The PDK used here is IHP SG13G2 with a modified .lib file: the timing, capacitance and power values were changed, while the .lef, .gds and wire RC files are unchanged. All results below are for the modified .lib, and differ from what the original PDK gives.

`config.mk`:
```
export PLATFORM = ihp-sg13g2
export DESIGN_NAME = decode_dispatch_queue_flat
export DESIGN_NICKNAME = d
export VERILOG_FILES = /design/src/rtl/decode_dispatch_queue_if.sv /design/src/rtl/decode_dispatch_queue.sv /design/src/flat_wrapper.sv
export SDC_FILE = /design/constraint.sdc
export NUM_CORES = 1
export LEC_CHECK = 0
export ABC_CLOCK_PERIOD_IN_PS = 1430
export BUFFER_PORTS_ARGS = -buffer_cell sg13g2_buf_2
export CORE_ASPECT_RATIO = 1.5
export CORE_MARGIN = 24
export CORE_UTILIZATION = 60
export CTS_BUF_LIST = sg13g2_buf_8
export DETAILED_ROUTE_END_ITERATION = 10
export LIB_FILES = /design/modified/sg13g2_stdcell_typ_1p20V_25C.lib
export PLACE_DENSITY = 0.84
export SLEW_MARGIN = 20
export SYNTH_ARGS = -nofsm -noshare
export SYNTH_HDL_FRONTEND = slang
export SYNTH_SLANG_ARGS = --single-unit
```
`constraint.sdc`:
```
create_clock -name clock_i -period 1.43 [get_ports clock_i]
set_input_delay 0.2145 -clock clock_i [delete_from_list [all_inputs] [get_ports clock_i]]
set_output_delay 0.2145 -clock clock_i [all_outputs]
set_load 0.03 [all_outputs]
```
`src/rtl/decode_dispatch_queue_if.sv`:
```
// decode_dispatch_queue_if: decode push bundle, dispatch head bundle and status between decode, queue and dispatch
// master: drives enable/flush/ready and the decoded fields, observes the head entry and status
// slave: the queue itself
interface decode_dispatch_queue_if #(
  parameter int addressWidth = 64,
  parameter int opcodeSize = 12,
  parameter int funcUnitCodeSize = 3,
  parameter int instructionCounterWidth = 64,
  parameter int instMinIdWidth = 7,
  parameter int PidSize = 20,
  parameter int TidSize = 16,
  parameter int regAccessPatternSize = 2,
  parameter int bodyWidth = 84,
  parameter int formatWidth = 25,
  parameter int depth = 4
);
  localparam int CW = $clog2(depth + 1);
  logic enable_i;
  logic [formatWidth-1:0] instFormat_i;
  logic [opcodeSize-1:0] opcode_i;
  logic [addressWidth-1:0] address_i;
  logic [funcUnitCodeSize-1:0] funcUnitType_i;
  logic [instructionCounterWidth-1:0] majID_i;
  logic [instMinIdWidth-1:0] minID_i;
  logic is64Bit_i;
  logic [PidSize-1:0] pid_i;
  logic [TidSize-1:0] tid_i;
  logic [regAccessPatternSize-1:0] op1rw_i, op2rw_i, op3rw_i, op4rw_i;
  logic op1IsReg_i, op2IsReg_i, op3IsReg_i, op4IsReg_i;
  logic [bodyWidth-1:0] body_i;
  logic flush_i;
  logic ready_i;
  logic valid_o;
  logic [formatWidth-1:0] instFormat_o;
  logic [opcodeSize-1:0] opcode_o;
  logic [addressWidth-1:0] address_o;
  logic [funcUnitCodeSize-1:0] funcUnitType_o;
  logic [instructionCounterWidth-1:0] majID_o;
  logic [instMinIdWidth-1:0] minID_o;
  logic is64Bit_o;
  logic [PidSize-1:0] pid_o;
  logic [TidSize-1:0] tid_o;
  logic [regAccessPatternSize-1:0] op1rw_o, op2rw_o, op3rw_o, op4rw_o;
  logic op1IsReg_o, op2IsReg_o, op3IsReg_o, op4IsReg_o;
  logic [bodyWidth-1:0] body_o;
  logic [CW-1:0] count_o;
  logic stall_o;
  logic overflow_o;
  modport slave (
    input enable_i, instFormat_i, opcode_i, address_i, funcUnitType_i, majID_i, minID_i, is64Bit_i,
          pid_i, tid_i, op1rw_i, op2rw_i, op3rw_i, op4rw_i, op1IsReg_i, op2IsReg_i, op3IsReg_i,
          op4IsReg_i, body_i, flush_i, ready_i,
    output valid_o, instFormat_o, opcode_o, address_o, funcUnitType_o, majID_o, minID_o, is64Bit_o,
           pid_o, tid_o, op1rw_o, op2rw_o, op3rw_o, op4rw_o, op1IsReg_o, op2IsReg_o, op3IsReg_o,
           op4IsReg_o, body_o, count_o, stall_o, overflow_o
  );
  modport master (
    output enable_i, instFormat_i, opcode_i, address_i, funcUnitType_i, majID_i, minID_i, is64Bit_i,
           pid_i, tid_i, op1rw_i, op2rw_i, op3rw_i, op4rw_i, op1IsReg_i, op2IsReg_i, op3IsReg_i,
           op4IsReg_i, body_i, flush_i, ready_i,
    input valid_o, instFormat_o, opcode_o, address_o, funcUnitType_o, majID_o, minID_o, is64Bit_o,
          pid_o, tid_o, op1rw_o, op2rw_o, op3rw_o, op4rw_o, op1IsReg_o, op2IsReg_o, op3IsReg_o,
          op4IsReg_o, body_o, count_o, stall_o, overflow_o
  );
endinterface

```
`src/rtl/decode_dispatch_queue.sv`:
```
// decode_dispatch_queue: in-order FIFO between the strobe-only decode mux and the valid/ready dispatch stage
// clock_i/reset_i: single clock, synchronous active-high reset
// dq (slave): push strobe + decoded fields in, head entry + valid out, ready/flush in, count/stall/overflow out
module decode_dispatch_queue #(
  parameter int addressWidth = 64,
  parameter int opcodeSize = 12,
  parameter int funcUnitCodeSize = 3,
  parameter int instructionCounterWidth = 64,
  parameter int instMinIdWidth = 7,
  parameter int PidSize = 20,
  parameter int TidSize = 16,
  parameter int regAccessPatternSize = 2,
  parameter int bodyWidth = 84,
  parameter int formatWidth = 25,
  parameter int depth = 4,
  parameter int stallSlack = 2
) (
  input logic clock_i,
  input logic reset_i,
  decode_dispatch_queue_if.slave dq
);
  localparam int W = formatWidth + opcodeSize + addressWidth + funcUnitCodeSize + instructionCounterWidth
                   + instMinIdWidth + 1 + PidSize + TidSize + 4 * regAccessPatternSize + 4 + bodyWidth;
  localparam int PW = $clog2(depth);
  localparam int CW = $clog2(depth + 1);
  logic [W-1:0] r_mem [depth];
  logic [PW-1:0] r_wr, r_rd;
  logic [CW-1:0] r_count;
  logic r_ovf;
  logic w_valid, w_pop, w_push;
  logic [W-1:0] w_din, w_dout;
  assign w_valid = r_count != '0;
  assign w_pop = w_valid & dq.ready_i;
  // a full queue still accepts a push when the head leaves in the same cycle
  assign w_push = dq.enable_i & ((r_count != CW'(depth)) | w_pop);
  assign w_din = {dq.instFormat_i, dq.opcode_i, dq.address_i, dq.funcUnitType_i, dq.majID_i, dq.minID_i,
                  dq.is64Bit_i, dq.pid_i, dq.tid_i, dq.op1rw_i, dq.op2rw_i, dq.op3rw_i, dq.op4rw_i,
                  dq.op1IsReg_i, dq.op2IsReg_i, dq.op3IsReg_i, dq.op4IsReg_i, dq.body_i};
  assign w_dout = w_valid ? r_mem[r_rd] : '0;
  assign {dq.instFormat_o, dq.opcode_o, dq.address_o, dq.funcUnitType_o, dq.majID_o, dq.minID_o,
          dq.is64Bit_o, dq.pid_o, dq.tid_o, dq.op1rw_o, dq.op2rw_o, dq.op3rw_o, dq.op4rw_o,
          dq.op1IsReg_o, dq.op2IsReg_o, dq.op3IsReg_o, dq.op4IsReg_o, dq.body_o} = w_dout;
  assign dq.valid_o = w_valid;
  assign dq.count_o = r_count;
  assign dq.stall_o = r_count >= CW'(depth - stallSlack);
  assign dq.overflow_o = r_ovf;
  // a write landing during flush/reset is harmless: the pointers are cleared at the same edge
  always_ff @(posedge clock_i)
    if (w_push) r_mem[r_wr] <= w_din;
  always_ff @(posedge clock_i) begin
    if (reset_i) begin
      r_wr <= '0;
      r_rd <= '0;
      r_count <= '0;
      r_ovf <= 1'b0;
    end else if (dq.flush_i) begin
      r_wr <= '0;
      r_rd <= '0;
      r_count <= '0;
    end else begin
      if (w_push) r_wr <= r_wr + 1'b1;
      if (w_pop) r_rd <= r_rd + 1'b1;
      r_count <= r_count + CW'(w_push) - CW'(w_pop);
      if (dq.enable_i && !w_push) r_ovf <= 1'b1;
    end
  end
endmodule

```
`src/flat_wrapper.sv`:
```
// flat-port wrapper written by rule: the top's interface ports become plain ports
module decode_dispatch_queue_flat 
#(
  parameter int addressWidth = 64,
  parameter int opcodeSize = 12,
  parameter int funcUnitCodeSize = 3,
  parameter int instructionCounterWidth = 64,
  parameter int instMinIdWidth = 7,
  parameter int PidSize = 20,
  parameter int TidSize = 16,
  parameter int regAccessPatternSize = 2,
  parameter int bodyWidth = 84,
  parameter int formatWidth = 25,
  parameter int depth = 4,
  parameter int stallSlack = 2
)
  (clock_i, reset_i, dq_enable_i, dq_instFormat_i, dq_opcode_i, dq_address_i, dq_funcUnitType_i, dq_majID_i, dq_minID_i, dq_is64Bit_i, dq_pid_i, dq_tid_i, dq_op1rw_i, dq_op2rw_i, dq_op3rw_i, dq_op4rw_i, dq_op1IsReg_i, dq_op2IsReg_i, dq_op3IsReg_i, dq_op4IsReg_i, dq_body_i, dq_flush_i, dq_ready_i, dq_valid_o, dq_instFormat_o, dq_opcode_o, dq_address_o, dq_funcUnitType_o, dq_majID_o, dq_minID_o, dq_is64Bit_o, dq_pid_o, dq_tid_o, dq_op1rw_o, dq_op2rw_o, dq_op3rw_o, dq_op4rw_o, dq_op1IsReg_o, dq_op2IsReg_o, dq_op3IsReg_o, dq_op4IsReg_o, dq_body_o, dq_count_o, dq_stall_o, dq_overflow_o);
  decode_dispatch_queue_if #(.addressWidth(addressWidth), .opcodeSize(opcodeSize), .funcUnitCodeSize(funcUnitCodeSize), .instructionCounterWidth(instructionCounterWidth), .instMinIdWidth(instMinIdWidth), .PidSize(PidSize), .TidSize(TidSize), .regAccessPatternSize(regAccessPatternSize), .bodyWidth(bodyWidth), .formatWidth(formatWidth), .depth(depth)) dq_i ();
  input logic clock_i;
  input logic reset_i;
  input wire logic [$bits(dq_i.enable_i)-1:0] dq_enable_i;
  input wire logic [$bits(dq_i.instFormat_i)-1:0] dq_instFormat_i;
  input wire logic [$bits(dq_i.opcode_i)-1:0] dq_opcode_i;
  input wire logic [$bits(dq_i.address_i)-1:0] dq_address_i;
  input wire logic [$bits(dq_i.funcUnitType_i)-1:0] dq_funcUnitType_i;
  input wire logic [$bits(dq_i.majID_i)-1:0] dq_majID_i;
  input wire logic [$bits(dq_i.minID_i)-1:0] dq_minID_i;
  input wire logic [$bits(dq_i.is64Bit_i)-1:0] dq_is64Bit_i;
  input wire logic [$bits(dq_i.pid_i)-1:0] dq_pid_i;
  input wire logic [$bits(dq_i.tid_i)-1:0] dq_tid_i;
  input wire logic [$bits(dq_i.op1rw_i)-1:0] dq_op1rw_i;
  input wire logic [$bits(dq_i.op2rw_i)-1:0] dq_op2rw_i;
  input wire logic [$bits(dq_i.op3rw_i)-1:0] dq_op3rw_i;
  input wire logic [$bits(dq_i.op4rw_i)-1:0] dq_op4rw_i;
  input wire logic [$bits(dq_i.op1IsReg_i)-1:0] dq_op1IsReg_i;
  input wire logic [$bits(dq_i.op2IsReg_i)-1:0] dq_op2IsReg_i;
  input wire logic [$bits(dq_i.op3IsReg_i)-1:0] dq_op3IsReg_i;
  input wire logic [$bits(dq_i.op4IsReg_i)-1:0] dq_op4IsReg_i;
  input wire logic [$bits(dq_i.body_i)-1:0] dq_body_i;
  input wire logic [$bits(dq_i.flush_i)-1:0] dq_flush_i;
  input wire logic [$bits(dq_i.ready_i)-1:0] dq_ready_i;
  output wire logic [$bits(dq_i.valid_o)-1:0] dq_valid_o;
  output wire logic [$bits(dq_i.instFormat_o)-1:0] dq_instFormat_o;
  output wire logic [$bits(dq_i.opcode_o)-1:0] dq_opcode_o;
  output wire logic [$bits(dq_i.address_o)-1:0] dq_address_o;
  output wire logic [$bits(dq_i.funcUnitType_o)-1:0] dq_funcUnitType_o;
  output wire logic [$bits(dq_i.majID_o)-1:0] dq_majID_o;
  output wire logic [$bits(dq_i.minID_o)-1:0] dq_minID_o;
  output wire logic [$bits(dq_i.is64Bit_o)-1:0] dq_is64Bit_o;
  output wire logic [$bits(dq_i.pid_o)-1:0] dq_pid_o;
  output wire logic [$bits(dq_i.tid_o)-1:0] dq_tid_o;
  output wire logic [$bits(dq_i.op1rw_o)-1:0] dq_op1rw_o;
  output wire logic [$bits(dq_i.op2rw_o)-1:0] dq_op2rw_o;
  output wire logic [$bits(dq_i.op3rw_o)-1:0] dq_op3rw_o;
  output wire logic [$bits(dq_i.op4rw_o)-1:0] dq_op4rw_o;
  output wire logic [$bits(dq_i.op1IsReg_o)-1:0] dq_op1IsReg_o;
  output wire logic [$bits(dq_i.op2IsReg_o)-1:0] dq_op2IsReg_o;
  output wire logic [$bits(dq_i.op3IsReg_o)-1:0] dq_op3IsReg_o;
  output wire logic [$bits(dq_i.op4IsReg_o)-1:0] dq_op4IsReg_o;
  output wire logic [$bits(dq_i.body_o)-1:0] dq_body_o;
  output wire logic [$bits(dq_i.count_o)-1:0] dq_count_o;
  output wire logic [$bits(dq_i.stall_o)-1:0] dq_stall_o;
  output wire logic [$bits(dq_i.overflow_o)-1:0] dq_overflow_o;
  assign dq_i.enable_i = dq_enable_i;
  assign dq_i.instFormat_i = dq_instFormat_i;
  assign dq_i.opcode_i = dq_opcode_i;
  assign dq_i.address_i = dq_address_i;
  assign dq_i.funcUnitType_i = dq_funcUnitType_i;
  assign dq_i.majID_i = dq_majID_i;
  assign dq_i.minID_i = dq_minID_i;
  assign dq_i.is64Bit_i = dq_is64Bit_i;
  assign dq_i.pid_i = dq_pid_i;
  assign dq_i.tid_i = dq_tid_i;
  assign dq_i.op1rw_i = dq_op1rw_i;
  assign dq_i.op2rw_i = dq_op2rw_i;
  assign dq_i.op3rw_i = dq_op3rw_i;
  assign dq_i.op4rw_i = dq_op4rw_i;
  assign dq_i.op1IsReg_i = dq_op1IsReg_i;
  assign dq_i.op2IsReg_i = dq_op2IsReg_i;
  assign dq_i.op3IsReg_i = dq_op3IsReg_i;
  assign dq_i.op4IsReg_i = dq_op4IsReg_i;
  assign dq_i.body_i = dq_body_i;
  assign dq_i.flush_i = dq_flush_i;
  assign dq_i.ready_i = dq_ready_i;
  assign dq_valid_o = dq_i.valid_o;
  assign dq_instFormat_o = dq_i.instFormat_o;
  assign dq_opcode_o = dq_i.opcode_o;
  assign dq_address_o = dq_i.address_o;
  assign dq_funcUnitType_o = dq_i.funcUnitType_o;
  assign dq_majID_o = dq_i.majID_o;
  assign dq_minID_o = dq_i.minID_o;
  assign dq_is64Bit_o = dq_i.is64Bit_o;
  assign dq_pid_o = dq_i.pid_o;
  assign dq_tid_o = dq_i.tid_o;
  assign dq_op1rw_o = dq_i.op1rw_o;
  assign dq_op2rw_o = dq_i.op2rw_o;
  assign dq_op3rw_o = dq_i.op3rw_o;
  assign dq_op4rw_o = dq_i.op4rw_o;
  assign dq_op1IsReg_o = dq_i.op1IsReg_o;
  assign dq_op2IsReg_o = dq_i.op2IsReg_o;
  assign dq_op3IsReg_o = dq_i.op3IsReg_o;
  assign dq_op4IsReg_o = dq_i.op4IsReg_o;
  assign dq_body_o = dq_i.body_o;
  assign dq_count_o = dq_i.count_o;
  assign dq_stall_o = dq_i.stall_o;
  assign dq_overflow_o = dq_i.overflow_o;
  decode_dispatch_queue #(.addressWidth(addressWidth), .opcodeSize(opcodeSize), .funcUnitCodeSize(funcUnitCodeSize), .instructionCounterWidth(instructionCounterWidth), .instMinIdWidth(instMinIdWidth), .PidSize(PidSize), .TidSize(TidSize), .regAccessPatternSize(regAccessPatternSize), .bodyWidth(bodyWidth), .formatWidth(formatWidth), .depth(depth), .stallSlack(stallSlack)) u_core (.clock_i(clock_i), .reset_i(reset_i), .dq(dq_i));
endmodule
```
`ihp-sg13g2_excerpts/config.mk`:
```
# From ihp-sg13g2/config.mk (excerpt)
# The design's config.mk overrides what is set with ?=.
export DONT_USE_CELLS += \
sg13g2_lgcp_1 \
sg13g2_sighold \
sg13g2_slgcp_1 \
sg13g2_dfrbp_2
export CORE_MARGIN ?= 17.5
export PLACE_DENSITY ?= 0.65
export MIN_ROUTING_LAYER    ?= Metal2
export MAX_ROUTING_LAYER    ?= Metal5
```
`ihp-sg13g2_excerpts/tech.lef`:
```
# From ihp-sg13g2/lef/sg13g2_tech.lef (excerpt)
LAYER Metal2
  TYPE ROUTING ;
  DIRECTION VERTICAL ;
  PITCH 0.48 ;
  WIDTH 0.20 ;
END Metal2
LAYER Metal3
  TYPE ROUTING ;
  DIRECTION HORIZONTAL ;
  PITCH 0.42 ;
  WIDTH 0.20 ;
END Metal3
LAYER Metal4
  TYPE ROUTING ;
  DIRECTION VERTICAL ;
  PITCH 0.48 ;
  WIDTH 0.20 ;
END Metal4
LAYER Metal5
  TYPE ROUTING ;
  DIRECTION HORIZONTAL ;
  PITCH 0.42 ;
  WIDTH 0.20 ;
END Metal5
# From ihp-sg13g2/lef/sg13g2_stdcell.lef (excerpt)
SITE CoreSite
  CLASS CORE ;
  SIZE 0.48 BY 3.78 ;
END CoreSite
```
`ihp-sg13g2_excerpts/setRC.tcl`:
```
# From ihp-sg13g2/setRC.tcl (excerpt)
# Resistance in kohm and capacitance in pF, per um of wire. Final timing uses extracted values instead.
set_layer_rc -layer Metal2 -resistance 2.53519E-03 -capacitance 1.69121E-04
set_layer_rc -layer Metal3 -resistance 1.54329E-03 -capacitance 1.82832E-04
set_layer_rc -layer Metal4 -resistance 6.31424E-04 -capacitance 1.66454E-04
set_layer_rc -layer Metal5 -resistance 6.84051E-04 -capacitance 8.57431E-05
set_wire_rc -signal -resistance 2.07259E-03 -capacitance 1.73072E-04
set_wire_rc -clock -resistance 2.48603E-03 -capacitance 1.44812E-04
```
`ihp-sg13g2_excerpts/modified/cells.lib`:
```
/* modified .lib: these are not the original PDK's values */
/* Excerpt of the modified library that the flow read. It holds, for a selection of cell families,
   the type with the most total area after synthesis (run 1). Some cells of the worst setup path
   after layout (run 1) are included. Some of that path's arcs have their delay table, with only the
   index points near the path's slews and loads. Further tables are examples, with their first few
   index points only. Everything else is left out. */
/* /design/modified/sg13g2_stdcell_typ_1p20V_25C.lib (modified) */
library (sg13g2_stdcell_typ_1p20V_25C) {
  delay_model : table_lookup;
  capacitive_load_unit (1,pf);
  leakage_power_unit : "1pW";
  time_unit : "1ns";
  voltage_unit : "1V";
  input_threshold_pct_fall : 50;
  input_threshold_pct_rise : 50;
  nom_voltage : 1.2;
  output_threshold_pct_fall : 50;
  output_threshold_pct_rise : 50;
  slew_lower_threshold_pct_fall : 20;
  slew_lower_threshold_pct_rise : 20;
  slew_upper_threshold_pct_fall : 80;
  slew_upper_threshold_pct_rise : 80;
  power_lut_template (POWER_7x7ds1) {
    variable_1 : input_transition_time;
    variable_2 : total_output_net_capacitance;
  }
  lu_table_template (TIMING_DELAY_7x7ds1) {
    variable_1 : input_net_transition;
    variable_2 : total_output_net_capacitance;
  }
  power_lut_template (passive_POWER_7x1ds1) {
    variable_1 : input_transition_time;
  }
  cell (sg13g2_a21oi_1) {
    area : 9.072;
    cell_leakage_power : 277.034;
    pin (Y) {
      direction : "output";
      function : "!((A1*A2)+B1)";
      max_capacitance : 0.3;
      timing () {
        related_pin : "A1";
        timing_sense : negative_unate;
        timing_type : combinational;
        cell_rise (TIMING_DELAY_7x7ds1) {
          index_1 ("0.0186, 0.0966, 0.174");
          index_2 ("0.001, 0.0234, 0.039");
          values ( \
            "0.0431574, 0.164407, 0.247237", \
            "0.066836, 0.194269, 0.277489", \
            "0.0797977, 0.219376, 0.303655" \
          );
        }
      }
    }
    pin (A1) {
      direction : "input";
      capacitance : 0.00316462;
      rise_capacitance : 0.00313522;
      fall_capacitance : 0.00319402;
    }
    pin (A2) {
      direction : "input";
      capacitance : 0.00320196;
      rise_capacitance : 0.00325061;
      fall_capacitance : 0.00315332;
    }
    pin (B1) {
      direction : "input";
      capacitance : 0.0030222;
      rise_capacitance : 0.00309624;
      fall_capacitance : 0.00294818;
    }
  }
  cell (sg13g2_and2_1) {
    area : 9.072;
    cell_leakage_power : 251.826;
    pin (X) {
      direction : "output";
      function : "(A*B)";
      max_capacitance : 0.3;
      timing () {
        related_pin : "A";
        timing_sense : positive_unate;
        timing_type : combinational;
        cell_rise (TIMING_DELAY_7x7ds1) {
          index_1 ("0.0186, 0.0966");
          index_2 ("0.001, 0.0234");
          values ( \
            "0.0649715, 0.13238", \
            "0.0965175, 0.16488" \
          );
        }
      }
    }
    pin (A) {
      direction : "input";
      capacitance : 0.00213575;
      rise_capacitance : 0.00213727;
      fall_capacitance : 0.00213422;
    }
    pin (B) {
      direction : "input";
      capacitance : 0.00213034;
      rise_capacitance : 0.00217518;
      fall_capacitance : 0.0020855;
    }
  }
  cell (sg13g2_buf_16) {
    area : 45.36;
    cell_leakage_power : 2618.39;
    pin (X) {
      direction : "output";
      function : "A";
      max_capacitance : 4.8;
      timing () {
        related_pin : "A";
        timing_sense : positive_unate;
        timing_type : combinational;
        cell_rise (TIMING_DELAY_7x7ds1) {
          index_1 ("0.0186, 0.0966");
          index_2 ("0.001, 0.3744");
          values ( \
            "0.0509323, 0.118247", \
            "0.0851851, 0.153586" \
          );
        }
      }
      internal_power () {
        related_pin : "A";
        rise_power (POWER_7x7ds1) {
          index_1 ("0.0186, 0.0966, 0.174");
          index_2 ("0.001, 0.3744");
          values ( \
            "0.0564006, 0.0627645", \
            "0.0555137, 0.0599308", \
            "0.0564171, 0.0589628" \
          );
        }
      }
    }
    pin (A) {
      direction : "input";
      capacitance : 0.0177319;
      rise_capacitance : 0.0180292;
      fall_capacitance : 0.0174346;
    }
  }
  cell (sg13g2_buf_4) {
    area : 14.5152;
    pin (X) {
      direction : "output";
      function : "A";
      max_capacitance : 1.2;
      timing () {
        related_pin : "A";
        timing_sense : positive_unate;
        timing_type : combinational;
        cell_rise (TIMING_DELAY_7x7ds1) {
          index_1 ("0.0186, 0.0966, 0.174");
          index_2 ("0.001, 0.0936, 0.156, 0.2592");
          values ( \
            "0.0644851, 0.13329, 0.17335, 0.238709", \
            "0.102431, 0.172312, 0.212164, 0.277663", \
            "0.129283, 0.201414, 0.241112, 0.306368" \
          );
        }
      }
    }
    pin (A) {
      direction : "input";
      capacitance : 0.00385024;
      rise_capacitance : 0.00401357;
      fall_capacitance : 0.00368691;
    }
  }
  cell (sg13g2_buf_8) {
    area : 23.5872;
    pin (X) {
      direction : "output";
      function : "A";
      max_capacitance : 2.4;
      timing () {
        related_pin : "A";
        timing_sense : positive_unate;
        timing_type : combinational;
        cell_rise (TIMING_DELAY_7x7ds1) {
          index_1 ("0.0186, 0.0966, 0.174");
          index_2 ("0.001, 0.1872, 0.312");
          values ( \
            "0.0508421, 0.117127, 0.157046", \
            "0.0852474, 0.152602, 0.192386", \
            "0.107631, 0.176773, 0.216471" \
          );
        }
      }
    }
    pin (A) {
      direction : "input";
      capacitance : 0.00890841;
      rise_capacitance : 0.0090572;
      fall_capacitance : 0.00875963;
    }
  }
  cell (sg13g2_dfrbpq_1) {
    area : 48.9888;
    cell_leakage_power : 990.401;
    pin (Q) {
      direction : "output";
      function : "IQ";
      max_capacitance : 0.3;
    }
    pin (CLK) {
      direction : "input";
      capacitance : 0.0026312;
      rise_capacitance : 0.00282088;
      fall_capacitance : 0.00240989;
      internal_power () {
        rise_power (passive_POWER_7x1ds1) {
          index_1 ("0.0186, 0.0966");
          values ( \
            "0.0111573, 0.0107671" \
          );
        }
      }
    }
    pin (D) {
      direction : "input";
      capacitance : 0.00134864;
      rise_capacitance : 0.00133905;
      fall_capacitance : 0.00135823;
    }
    pin (RESET_B) {
      direction : "input";
      capacitance : 0.00483233;
      rise_capacitance : 0.00484176;
      fall_capacitance : 0.00482446;
    }
    ff (IQ,IQN) {
      clear : "RESET_B'";
      clocked_on : "CLK";
      next_state : "D";
    }
  }
  cell (sg13g2_dfrbpq_2) {
    area : 50.8032;
    pin (Q) {
      direction : "output";
      function : "IQ";
      max_capacitance : 0.6;
      timing () {
        related_pin : "CLK";
        timing_sense : non_unate;
        timing_type : rising_edge;
        cell_rise (TIMING_DELAY_7x7ds1) {
          index_1 ("0.0186, 0.0966, 0.174");
          index_2 ("0.001, 0.0468");
          values ( \
            "0.115561, 0.165079", \
            "0.141469, 0.190982", \
            "0.159193, 0.208695" \
          );
        }
      }
    }
    pin (CLK) {
      direction : "input";
      capacitance : 0.00264011;
      rise_capacitance : 0.00283012;
      fall_capacitance : 0.00241842;
    }
    pin (D) {
      direction : "input";
      capacitance : 0.00135212;
      rise_capacitance : 0.00134266;
      fall_capacitance : 0.00136158;
    }
    pin (RESET_B) {
      direction : "input";
      capacitance : 0.00487418;
      rise_capacitance : 0.00488403;
      fall_capacitance : 0.00486599;
    }
    ff (IQ,IQN) {
      clear : "RESET_B'";
      clocked_on : "CLK";
      next_state : "D";
    }
  }
  cell (sg13g2_inv_1) {
    area : 5.4432;
    cell_leakage_power : 89.4645;
    pin (Y) {
      direction : "output";
      function : "!(A)";
      max_capacitance : 0.3;
      timing () {
        related_pin : "A";
        timing_sense : negative_unate;
        timing_type : combinational;
        cell_rise (TIMING_DELAY_7x7ds1) {
          index_1 ("0.0186, 0.0966");
          index_2 ("0.001, 0.0234");
          values ( \
            "0.0141896, 0.0585789", \
            "0.027485, 0.0878915" \
          );
        }
      }
    }
    pin (A) {
      direction : "input";
      capacitance : 0.00286745;
      rise_capacitance : 0.0029192;
      fall_capacitance : 0.00281571;
    }
  }
  cell (sg13g2_mux2_1) {
    area : 18.144;
    cell_leakage_power : 433.557;
    pin (X) {
      direction : "output";
      function : "(!S*A0)+(S*A1)";
      max_capacitance : 0.3;
      timing () {
        related_pin : "A0";
        timing_sense : positive_unate;
        timing_type : combinational;
        cell_rise (TIMING_DELAY_7x7ds1) {
          index_1 ("0.0186, 0.0966");
          index_2 ("0.001, 0.0234, 0.039");
          values ( \
            "0.0606548, 0.114873, 0.148953", \
            "0.08792, 0.142394, 0.176548" \
          );
        }
      }
      internal_power () {
        related_pin : "S";
        rise_power (POWER_7x7ds1) {
          index_1 ("0.0186, 0.0966, 0.174");
          index_2 ("0.001, 0.0234");
          values ( \
            "0.00735218, 0.00766047", \
            "0.0072782, 0.00757085", \
            "0.00725293, 0.00748823" \
          );
        }
      }
    }
    pin (A0) {
      direction : "input";
      capacitance : 0.0030308;
      rise_capacitance : 0.00307708;
      fall_capacitance : 0.00298451;
    }
    pin (A1) {
      direction : "input";
      capacitance : 0.00314422;
      rise_capacitance : 0.00319032;
      fall_capacitance : 0.00309813;
    }
    pin (S) {
      direction : "input";
      capacitance : 0.00550484;
      rise_capacitance : 0.00555528;
      fall_capacitance : 0.00545439;
    }
  }
  cell (sg13g2_nand3b_1) {
    area : 12.7008;
    cell_leakage_power : 185.643;
    pin (Y) {
      direction : "output";
      function : "!(!A_N*B*C)";
      max_capacitance : 0.3;
      timing () {
        related_pin : "A_N";
        timing_sense : positive_unate;
        timing_type : combinational;
        cell_rise (TIMING_DELAY_7x7ds1) {
          index_1 ("0.0186, 0.0966, 0.174");
          index_2 ("0.001, 0.0234");
          values ( \
            "0.0620459, 0.135035", \
            "0.0998321, 0.173536", \
            "0.123829, 0.198032" \
          );
        }
      }
    }
    pin (A_N) {
      direction : "input";
      capacitance : 0.00237814;
      rise_capacitance : 0.0024102;
      fall_capacitance : 0.00234607;
    }
    pin (B) {
      direction : "input";
      capacitance : 0.00318121;
      rise_capacitance : 0.00329431;
      fall_capacitance : 0.0030681;
    }
    pin (C) {
      direction : "input";
      capacitance : 0.00319913;
      rise_capacitance : 0.00332893;
      fall_capacitance : 0.00306933;
    }
  }
  cell (sg13g2_nor2_1) {
    area : 7.2576;
    cell_leakage_power : 173.31;
    pin (Y) {
      direction : "output";
      function : "!(A+B)";
      max_capacitance : 0.3;
      timing () {
        related_pin : "A";
        timing_sense : negative_unate;
        timing_type : combinational;
        cell_rise (TIMING_DELAY_7x7ds1) {
          index_1 ("0.0186, 0.0966, 0.174");
          index_2 ("0.001, 0.0234, 0.039");
          values ( \
            "0.0406895, 0.167729, 0.254815", \
            "0.0636423, 0.197919, 0.285297", \
            "0.076114, 0.22426, 0.312753" \
          );
        }
      }
    }
    pin (A) {
      direction : "input";
      capacitance : 0.00288865;
      rise_capacitance : 0.00286157;
      fall_capacitance : 0.00291572;
    }
    pin (B) {
      direction : "input";
      capacitance : 0.00277311;
      rise_capacitance : 0.00284313;
      fall_capacitance : 0.00270307;
    }
  }
  cell (sg13g2_o21ai_1) {
    area : 9.072;
    cell_leakage_power : 196.292;
    pin (Y) {
      direction : "output";
      function : "!((A1+A2)*B1)";
      max_capacitance : 0.3;
      timing () {
        related_pin : "A1";
        timing_sense : negative_unate;
        timing_type : combinational;
        cell_rise (TIMING_DELAY_7x7ds1) {
          index_1 ("0.0186, 0.0966, 0.174");
          index_2 ("0.001, 0.0234, 0.039");
          values ( \
            "0.0574837, 0.192319, 0.284646", \
            "0.0819995, 0.220188, 0.312758", \
            "0.0979402, 0.244038, 0.336947" \
          );
        }
      }
    }
    pin (A1) {
      direction : "input";
      capacitance : 0.00337155;
      rise_capacitance : 0.00346418;
      fall_capacitance : 0.00327892;
    }
    pin (A2) {
      direction : "input";
      capacitance : 0.0033406;
      rise_capacitance : 0.00352754;
      fall_capacitance : 0.00315366;
    }
    pin (B1) {
      direction : "input";
      capacitance : 0.00320963;
      rise_capacitance : 0.00329962;
      fall_capacitance : 0.00311964;
    }
  }
  cell (sg13g2_or2_1) {
    area : 9.072;
    cell_leakage_power : 207.96;
    pin (X) {
      direction : "output";
      function : "(A+B)";
      max_capacitance : 0.3;
    }
    pin (A) {
      direction : "input";
      capacitance : 0.00222187;
      rise_capacitance : 0.00221337;
      fall_capacitance : 0.00223037;
    }
    pin (B) {
      direction : "input";
      capacitance : 0.00206741;
      rise_capacitance : 0.00211406;
      fall_capacitance : 0.00202074;
    }
  }
  cell (sg13g2_or3_1) {
    area : 12.7008;
    pin (X) {
      direction : "output";
      function : "(A+B+C)";
      max_capacitance : 0.3;
      timing () {
        related_pin : "C";
        timing_sense : positive_unate;
        timing_type : combinational;
        cell_rise (TIMING_DELAY_7x7ds1) {
          index_1 ("0.0186, 0.0966");
          index_2 ("0.001, 0.0234, 0.039");
          values ( \
            "0.0563994, 0.122522, 0.165827", \
            "0.0926472, 0.159668, 0.203109" \
          );
        }
      }
    }
    pin (A) {
      direction : "input";
      capacitance : 0.00233481;
      rise_capacitance : 0.00234433;
      fall_capacitance : 0.00232529;
    }
    pin (B) {
      direction : "input";
      capacitance : 0.00227487;
      rise_capacitance : 0.00230794;
      fall_capacitance : 0.00224179;
    }
    pin (C) {
      direction : "input";
      capacitance : 0.00216277;
      rise_capacitance : 0.00224945;
      fall_capacitance : 0.0020761;
    }
  }
  cell (sg13g2_tiehi) {
    area : 7.2576;
    cell_leakage_power : 83.6152;
    pin (L_HI) {
      direction : "output";
      function : "1";
    }
  }
  cell (sg13g2_xor2_1) {
    area : 14.5152;
    cell_leakage_power : 401.053;
    pin (X) {
      direction : "output";
      function : "(A^B)";
      max_capacitance : 0.3;
      timing () {
        related_pin : "A";
        timing_sense : non_unate;
        timing_type : combinational;
        cell_rise (TIMING_DELAY_7x7ds1) {
          index_1 ("0.0186, 0.0966, 0.174");
          index_2 ("0.001, 0.0234, 0.039");
          values ( \
            "0.0546154, 0.17732, 0.261361", \
            "0.0812258, 0.208103, 0.292417", \
            "0.0975105, 0.234016, 0.319036" \
          );
        }
      }
    }
    pin (A) {
      direction : "input";
      capacitance : 0.00666451;
      rise_capacitance : 0.00674383;
      fall_capacitance : 0.00658518;
    }
    pin (B) {
      direction : "input";
      capacitance : 0.00595731;
      rise_capacitance : 0.00605145;
      fall_capacitance : 0.00586316;
    }
  }
}
```
# results with the modified .lib
Word level (Yosys, flattened, before mapping)
Memories as Yosys holds them, arrays and structs flattened. A register that Yosys moved wholly into a read port is not among the register bits.
Index checks and enable logic that the tools add are counted.
- memories kept: 1
- output and inout port bits: 314
- register bits after elaboration: 8
- word-level logic and storage cells: 25
- bits of input ports: 313
- bits in writable memories: 1232
- equality and inequality tests: 1
- $add $sub $neg: 4
- $lt $le $gt $ge: 1
- bitwise operators: 4
- reduce and logical (&&, ||, !) cells: 5
- multiplexer cells: 5
- memory list (memory ; depth ; bits a word ; read ports ; clocked after Yosys merged registers in ; write ports ; RTL line ; RTL):
    u_core.r_mem ; 4 ; 308 ; 1 ; 1 ; 1 ; decode_dispatch_queue.sv:26 ; logic [W-1:0] r_mem [depth];
- operators by type and width (kind ; count):
    $mux 308 ; 1
    $add 2x1->2 const B ; 2
    $mux 2 ; 2
    $add 3x1->3 ; 1
    $ge 3x2->1 const B ; 1
    $ne 3x3->1 const B ; 1
    $reduce_bool 3->1 ; 1
    $sub 3x1->3 ; 1
    $and 1x1->1 ; 2
    $mux 1 ; 2
    $reduce_and 2->1 ; 1
    $reduce_or 2->1 ; 1
    $logic_and 1x1->1 ; 1
    $logic_not 1->1 ; 1
    $not 1->1 ; 1
    $or 1x1->1 ; 1

Depth between registers and ports, before layout
Gate-level depths: netlist (run 1).
- depth in word-level cells: 7
- depth in mapped cells: 9
- gate-level depth less buffers: 4

Worst setup path after synthesis (run 1)
OpenSTA, ideal clock, no wires.
- path kind: reg-to-output
- start: reg u_core.r_count[2], in the netlist u_core.dq.count_o[2]
- end: out dq_instFormat_o[12]
- stages on the path, launching flop included: 8
- path buffers: 5
- slack: 267 ps
- arrival time: 949 ps
- data required time: 1216 ps
- cell sequence: dfrbpq_1 > buf_4 > or3_1 > buf_2 > buf_4 > buf_2 > buf_2 > and2_1
- cells in the longest elaborated chain, start to end: 2
- ends and longest elaborated chain (item ; RTL line ; RTL):
    from (decl) ; decode_dispatch_queue.sv:28 ; logic [CW-1:0] r_count;
    from (signal assigned) ; decode_dispatch_queue.sv:63 ; r_count <= r_count + CW'(w_push) - CW'(w_pop);
    $reduce_bool 3->1 ; decode_dispatch_queue.sv:32 ; assign w_valid = r_count != '0;
    via dq_valid_o ; flat_wrapper.sv:42 ; output wire logic [$bits(dq_i.valid_o)-1:0] dq_valid_o;
    $mux 308 ; decode_dispatch_queue.sv:39 ; assign w_dout = w_valid ? r_mem[r_rd] : '0;
    to (decl) ; flat_wrapper.sv:43 ; output wire logic [$bits(dq_i.instFormat_o)-1:0] dq_instFormat_o;
The timed path passes the listed nets, and every way through them passes these cells.

Final worst setup path (run 1)
- start: reg u_core.r_count[2], in the netlist u_core.dq.count_o[2]
- end: out dq_majID_o[38]
- cells in the longest elaborated chain, start to end: 2
- ends and longest elaborated chain (item ; RTL line ; RTL):
    $reduce_bool 3->1 ; decode_dispatch_queue.sv:32 ;
    $mux 308 ; decode_dispatch_queue.sv:39 ;
    to (decl) ; flat_wrapper.sv:47 ; output wire logic [$bits(dq_i.majID_o)-1:0] dq_majID_o;
No other way between the ends.

Cells and area after synthesis (run 1), for the excerpt's cell types
- cells by type (cell type ; count ; total area (um2)):
    dfrbpq_1 ; 1242 ; 60844.1
    mux2_1 ; 1232 ; 22353.4
    buf_16 ; 140 ; 6350.4
    and2_1 ; 309 ; 2803.2
    buf_8 ; 5 ; 117.9
    buf_4 ; 6 ; 87.1
    nor2_1 ; 9 ; 65.3
    xor2_1 ; 4 ; 58.1
    nand3b_1 ; 3 ; 38.1
    a21oi_1 ; 3 ; 27.2
    o21ai_1 ; 3 ; 27.2
    or2_1 ; 3 ; 27.2
    or3_1 ; 2 ; 25.4
    inv_1 ; 2 ; 10.9
    tiehi ; 1 ; 7.3
    types not in the excerpt (13) ; 435 ; 12793.3
    total ; 3399 ; 105636.2

Worst setup path after layout (run 1), arc by arc
Extracted parasitics: loads include the wires, and delays are computed at the effective capacitance, not at the whole load.
- path kind: reg-to-output
- clock arrival at the launching flip-flop: 0.4260 ns
- arcs (cell type ; arc ; transitions ; wire delay to the input (ns) ; slew at the input (ns) ; output load (pF) ; arc delay (ns) ; arrival at the output (ns)):
    dfrbpq_2 ; CLK->Q ; rise->rise ; 0.0000 ; 0.0292 ; 0.0195 ; 0.1390 ; 0.5650
    or3_1 ; C->X ; rise->rise ; 0.0002 ; 0.0358 ; 0.0161 ; 0.1089 ; 0.6741
    buf_4 ; A->X ; rise->rise ; 0.0001 ; 0.0742 ; 0.1354 ; 0.1831 ; 0.8573
    buf_8 ; A->X ; rise->rise ; 0.0097 ; 0.1342 ; 0.0229 ; 0.1041 ; 0.9710
    buf_16 ; A->X ; rise->rise ; 0.0003 ; 0.0272 ; 0.0461 ; 0.0626 ; 1.0340
    buf_4 ; A->X ; rise->rise ; 0.0012 ; 0.0230 ; 0.0423 ; 0.0969 ; 1.1321
    buf_8 ; A->X ; rise->rise ; 0.0007 ; 0.0517 ; 0.0342 ; 0.0771 ; 1.2099
    and2_1 ; A->X ; rise->rise ; 0.0008 ; 0.0280 ; 0.0136 ; 0.1065 ; 1.3172
    buf_4 ; A->X ; rise->rise ; 0.0003 ; 0.0648 ; 0.0352 ; 0.1123 ; 1.4298
- arrival time: 1.4304 ns
- data required time: 1.2155 ns
- slack: -0.2149 ns

# results with the modified .lib
==> results of run 1 <==
-- power groups by stage --
stage | combinational, mW | clock, mW | sequential [mW]
2_1_floorplan | 4.99 | 0 | 56.6
3_3_place_gp | 6.29 | 0 | 57.2
3_5_place_dp | 6.45 | 0 | 57.5
4_1_cts | 7.43 | 16.9 | 57.1
5_1_grt | 8.88 | 18.6 | 57.9
6_report | 8.39 | 17.6 | 57.6
-- logic make-up (layout without fill, tap and decap cells) --
family | count (synthesis) | in the layout | share of synthesized area, %
buffers and inverters | 262 | 1661 | 7.032
xor gates and xnor gates | 5 | 5 | 0.06870
AOI/OAI and AO/OA | 7 | 7 | 0.06355
and+or+nand+nor | 342 | 342 | 2.961
other | 1 | 1242 | 0.006870
muxes | 1540 | 1540 | 32.27
DFF | 1242 | 1242 | 57.60
-- final timing paths --
kind / from / cells after the start / endpoint / slack, ns
max: u_core.dq.count_o[2] / 8 / dq_majID_o[38] / -0.21
min: dq_flush_i / 3 / u_core.dq.count_o[0] / 0.15
max reg2reg: u_core.dq.count_o[1] / 7 / u_core.dq.overflow_o / -0.05
min reg2reg: u_core.r_mem[2][139] / 1 / u_core.r_mem[2][139] / 0.22
-- routing by layer --
metal	track usage [%]	vias up	part of all wire, %
Metal3	19.81	1860	39
Metal1	-	17920	-
Metal4	0.6302	44	6.1
Metal2	35.51	20270	55
Metal5	0.05852	-	0.28
-- metrics by stage --
stage / util, % / setup WS [ns] / setup TNS (ns) / instances
after detailed placement: 67.90 / 0.04999 / 0 / 5439
after floorplan: - / 0.2666 / 0 / 4640
final: 78.34 / -0.2149 / -39.83 / 6039
after global routing: 78.34 / -0.3296 / -76.72 / 6039
after global placement: 67.90 / 0.06211 / 0 / 5439
after CTS: 76.80 / -0.2868 / -57.49 / 6009
-- repair_timing --
action                                  CTS  global route
hold buffers                            310             0
endpoints found under the hold margin  1233             0
gates resized for setup                 627           338
setup endpoints to repair               309           503
pin swaps                                61           105
setup buffers                            49            47
-- state kept, by name (all words and copies together) (netlist names), named ones only --
register,count
u_core.dq.count_o,3
u_core.dq.overflow_o,1
u_core.r_wr,2
u_core.r_rd,2
u_core.r_mem,1232
-- worst min-delay path, cell delays in order --
cell and delay (ns):
buf_2 0.07, or2_1 0.20, a21oi_1 0.06
-- cell usage in the layout (no fill, tap or decap), types with 3 or more instances in the layout --
cell and instances:
a21oi_1 3, and2_1 205, and2_2 104, buf_1 98, buf_16 109, buf_2 403, buf_4 263, buf_8 474
dfrbpq_1 1237, dfrbpq_2 5, dlygate4sd3_1 310, inv_1 3, mux2_1 1232, mux4_1 308, nand3_1 3, nand3b_1 3
nor2_1 9, o21ai_1 3, or2_1 3, tiehi 1242, xor2_1 4
-- area by class of cell --
class	instances	area (µm²)	share of cell area, %
flip-flops and latches	1242	60850	44.48
multi-input cells	1894	37550	27.44
repair buffers	1448	24440	17.87
tie cells	1242	9014	6.589
clock buffers	209	4930	3.603
clock inverters	2	16.33	0.01194
inverters	2	10.89	0.007957
==> results.md, run 1 <==
* Sw Ratio at 18.94%
* Critical path cell sequence: or3_1 > buf_4 > buf_8 > buf_16 > buf_4 > buf_8 > and2_1 > buf_4
* Kind of start point of the critical path: register
* Switch Pwr at roughly 16 mW
* Status: finished, violations left
* First-pass GRT wire length at 344600 µm
* HPWL Detailed at about 160000 µm
* Critical path class: register to primary output
* Register area share after synthesis at 57.60%
* Final nets at 6348
* Crit-path leading delay family: buffers and inverters
* Most frequent cell after synthesis: dfrbpq_1
* Core area at 174600 µm²
* Vias at 40100
* Number of global-route vias before repair at 40210
* Final Skew at 0.02935 ns
* H-tree levels at 5
* TritonCTS clock tree: built
* Share of the synthesized area in the top cell type at 57.60%
* Comb power frac at 10.0%
* Top post-synthesis cells by area: dfrbpq_1, mux2_1, mux4_1, buf_16, and2_1
* Placed Area at 118600 µm²
* Failing checks: fanout limit, setup timing
* Fin area at about 140000 µm²
* Sequential power share at between 60 and 70%
* Iter 0 DRT Violations at around 3300
* TritonCTS Sinks at between 1000 and 1500
* WP data arrival at 1.43 ns
* Fin crit share at 115.0%
* Mapped cell area at 105600 µm²
* Wire length on Metal4 at 16250 µm
* Final setup viols at 309
* 1st-pass router iterations at 5
* Worst slew pin tran at 0.3572 ns
* Gate Count Post-Synth at between 3000 and 4000
* Largest net degree at the start of global routing at 17
* Critical Path RT at 1.22 ns
* Area Growth Syn to Fin at 29.51%
* Ant diodes at 0
* CTS Root Cell: buf_8
* Area leader, netlist: dfrbpq_1
* Slowest-stage cell, CP: buf_4
* Most used cell, CP: buf_4
* VDD IR-drop max at 10030 µV
* Die height at 561.9 µm
* Slew margin rel. at 85.76%
* Avg WL per Cell at between 40 and 50 µm
* DIE WIDTH at 390.6 µm
* CTS Buf Count at 205
* FF+latch count, synth at about 1200
* Hold WS at about 0.15 ns
* DRC errors left at 0
* PnR worst setup slack at -0.2149 ns
* Final global-route overflow total at 0
* Fraction of layout cells with a size suffix above 1 at 22.59%
* Rows at 135
* Tap Count at 0
* Die area at around 220000 µm²
* Final WL at between 200000 and 300000 µm
* CP endpoint kind: primary output
* Filler Cells Inserted at 5059
* Clock tree buffer depth at 4
* Pwr dens at around 610 nW/µm²
* Placer Congestion at ~0.59
* Final ANT Viol Nets at 0
* Wl on Metal2 at 146600 µm
* Yosys cell types at 28
* Total power at 83.59 mW
* Most used DFF post-synth: dfrbpq_1
* Syn_area_per_cell at 31.08 µm²
* Antenna violations before repair at 4
* Initial Util at 60.49%
* RSZ-0062 raised after global routing: true
* Worst-path clk slew at 0.03 ns
* Leakage at ~6500 nW
* Crit path buf inv count at 6
* Pins over their fanout limit at 1
* Worst skew pair latency at 0.45 ns
* Port Buffers at between 600 and 700
* Crit path max fanout at 8
* CP peak stage delay at 0.18 ns
* Top Ports at 627
* Clock Power Share at 21.0%
* Cell Int Power at 67.75 mW
* Final hold violations at 0
* Routed wl Metal3 at 103300 µm
* Routed vias/inst at 6.639
* Overall routing resource usage at 13.62%
* Max-cap violations at 0
* Syn. warnings at 1
* Final Max Slew Viols at 0
* Fin crit period at between 1.5 and 2 ns
* Worst Hold Class: primary input to register
* Post-synth top cells: dfrbpq_1, mux2_1, and2_1, mux4_1, buf_16
* Fmax at 607.9 MHz
(Power assumes the default switching activity.)
==> inputs of run 2 (changes only) <==
ABC_CLOCK_PERIOD_IN_PS = 2050   (was 1430)
CORE_UTILIZATION = 64   (was 60)
PLACE_DENSITY = 0.89   (was 0.84)
clock period = 2.05 ns   (was 1.43 ns; I/O delays follow)
# results with the modified .lib
==> run 2 against run 1 <==
  * The run ends with fanout limit unresolved
  * Sequential cell count is the same
  * Worst hold slack lost 0.084 ns
  * Power shrank 31%
  * Routed wire length shrank 6.0%
  * Non-clock buffer count shrank 99
  * Worst setup slack gained 0.32 ns
  * Combinational power shrank 37%
  * First-iteration DRC count shrank 3.2%
  * Sequential power shrank 30%
  * Clock-buffer cell count is the same
  * Global-route usage grew 0.45 points
  * Critical endpoint is now dq_instFormat_o[4]
  * Largest cell class unchanged
==> results.md, run 2 (synthesized netlist as in run 1, its figures left out) <==
* Pins over their fanout limit at 1
* Wire length on Metal4 at around 15000 µm
* Die height at approximately 550 µm
* Setup bufs post-CTS at 0
* Setup TNS at 0 ns
* Worst Hold Class: primary input to register
* Largest net degree at the start of global routing at 17
* Fin area at 126500 µm²
* Pwr dens at around 460 nW/µm²
* Failing checks: fanout limit
* WP data arrival at roughly 1.6 ns
* Final setup viols at 0
* Routed vias/inst at around 6.5
* Status: finished, violations left
* Total power at 57.64 mW
* Tap Count at 0
* First-pass GRT wire length at between 300000 and 400000 µm
* Comb power frac at 9.1%
* DIE WIDTH at around 380 µm
* Final global-route overflow total at 0
* PnR worst setup slack at 0.1057 ns
* Fin crit share at 94.84%
* 1st-pass router iterations at 5
* CTS Root Cell: buf_8
* Max reg flops at 1232
* Ant diodes at 0
* DRC errors left at 0
* Max-cap violations at 0
* Leakage at about 5600 nW
* Fin crit period at 1.944 ns
* Rows at 130
* Placed Area at 116700 µm²
* Sw Ratio at 18.71%
* Number of global-route vias before repair at 39220
* Kind of start point of the critical path: register
* TritonCTS Sinks at 1242
* Fraction of layout cells with a size suffix above 1 at 16.96%
* Antenna violations before repair at 0
* Sequential power share at a little over two thirds
* Top Ports at 627
* Filler Cells Inserted at 5153
* Final ANT Viol Nets at 0
* CP peak stage delay at 0.16 ns
* Clock tree buffer depth at 4
* Most flops, register: u_core.r_mem
* Commonest non-fill, non-tap cell in the layout: tiehi
* Overall routing resource usage at 14.07%
* Iter 0 DRT Violations at around 3200
* Wl on Metal2 at between 100000 and 150000 µm
* Final nets at between 6000 and 7000
* Final Skew at 0.02490 ns
* Worst skew pair latency at roughly 0.44 ns
* HPWL Detailed at 155500 µm
* Port Buffers at 626
* Area Growth Syn to Fin at 19.71%
* Vias at 38870
* Most used cell, CP: buf_2
* Clock Power Share at 21.2%
* Hold WS at 0.06930 ns
* CP endpoint kind: primary output
* Most frequent cells in the layout: tiehi, dfrbpq_1, mux2_1
* Initial Util at 64.81%
* Avg WL per Cell at 42.24 µm
* Fmax at 514.3 MHz
* Critical Path RT at 1.74 ns
* Worst-path clk slew at 0.03 ns
* Crit path max fanout at 8
* Final WL at 250900 µm
* Critical path class: register to primary output
* Cell Int Power at 46.85 mW
* CTS Buf Count at 205
* Slew margin rel. at roughly 87%
* Critical path cell sequence: or3_1 > buf_8 > buf_2 > buf_2 > buf_2 > buf_1 > and2_1 > buf_2
* VDD IR-drop max at roughly 8000 µV
* Worst slew pin tran at ~0.33 ns
* Final hold violations at 0
* Die area at 207200 µm²
* Switch Pwr at approximately 11 mW
* Final Max Slew Viols at 0
* Placer Congestion at 0.5746
* Routed wl Metal3 at 100100 µm
* TritonCTS clock tree: built
* H-tree levels at 5
* Core area at 163000 µm²
* Place WS at 0.3348 ns
* Slowest-stage cell, CP: dfrbpq_2
[run 2: cell count changes in the layout (fill, tap and decap cells not counted), moves of 2 or more]
cell           before   now
buf_2             403   747
buf_8             474   229
buf_4             263    22
buf_1              98   267
buf_16            109     0
and2_1            205   309
and2_2            104     0
dlygate4sd3_1     310   293
dfrbpq_1         1237  1239
dfrbpq_2            5     3
[run 2: critical path: cells and delay by family (launching register included)]
kind,cells,cell delay (ns)
buffers and inverters,6,0.76
AND/OR/NAND/NOR,2,0.29
flip-flops,1,0.16
[run 2: cell type report]
class / count / area [µm²] / share of cell area (%)
tie cells: 1242 / 9014 / 7.128
repair buffers: 1349 / 14290 / 11.30
inverters: 2 / 10.89 / 0.008608
flip-flops and latches: 1242 / 60850 / 48.12
clock buffers: 209 / 4930 / 3.898
multi-input cells: 1894 / 37360 / 29.54
clock inverters: 1 / 10.89 / 0.008608
[run 2: routing by layer]
| layer | global-route usage, % | part of all wire [%] | up-vias |
|---|---|---|---|
| Metal5 | 0 | 0.090 | - |
| Metal4 | 0.5657 | 6.1 | 15 |
| Metal3 | 20.88 | 40 | 1830 |
| Metal2 | 36.35 | 54 | 19320 |
| Metal1 | - | - | 17700 |
[run 2: repair_timing]
action                     CTS  global route
gates resized for setup      8            19
hold endpoints to repair   857           126
pin swaps                    0             1
setup endpoints to repair   38            70
hold buffers               246            47
[run 2: power groups by stage]
stage / registers [mW] / clock network (mW) / logic [mW]
after floorplan: 39.5 / 0 / 3.48
after global placement: 39.9 / 0 / 4.27
after detailed placement: 40.1 / 0 / 4.41
after CTS: 39.9 / 11.8 / 4.76
after global routing: 40.4 / 12.9 / 5.60
final: 40.2 / 12.2 / 5.25
[run 2: path summary, 6_finish.rpt]
check / from / to / slack (ns) / cells after the start
max reg2reg: u_core.dq.count_o[2] / u_core.r_mem[0][20] / 0.53 / 8
min: dq_body_i[4] / u_core.r_mem[3][4] / 0.07 / 2
min reg2reg: u_core.r_mem[0][135] / u_core.r_mem[0][135] / 0.22 / 1
max: u_core.dq.count_o[0] / dq_instFormat_o[4] / 0.11 / 8
[run 2: through the flow]
stage / cells / util (%)
2_1_floorplan: 4640 / -
3_3_place_gp: 5436 / 71.58
3_5_place_dp: 5436 / 71.58
4_1_cts: 5892 / 77.08
5_1_grt: 5939 / 77.59
6_report: 5939 / 77.59
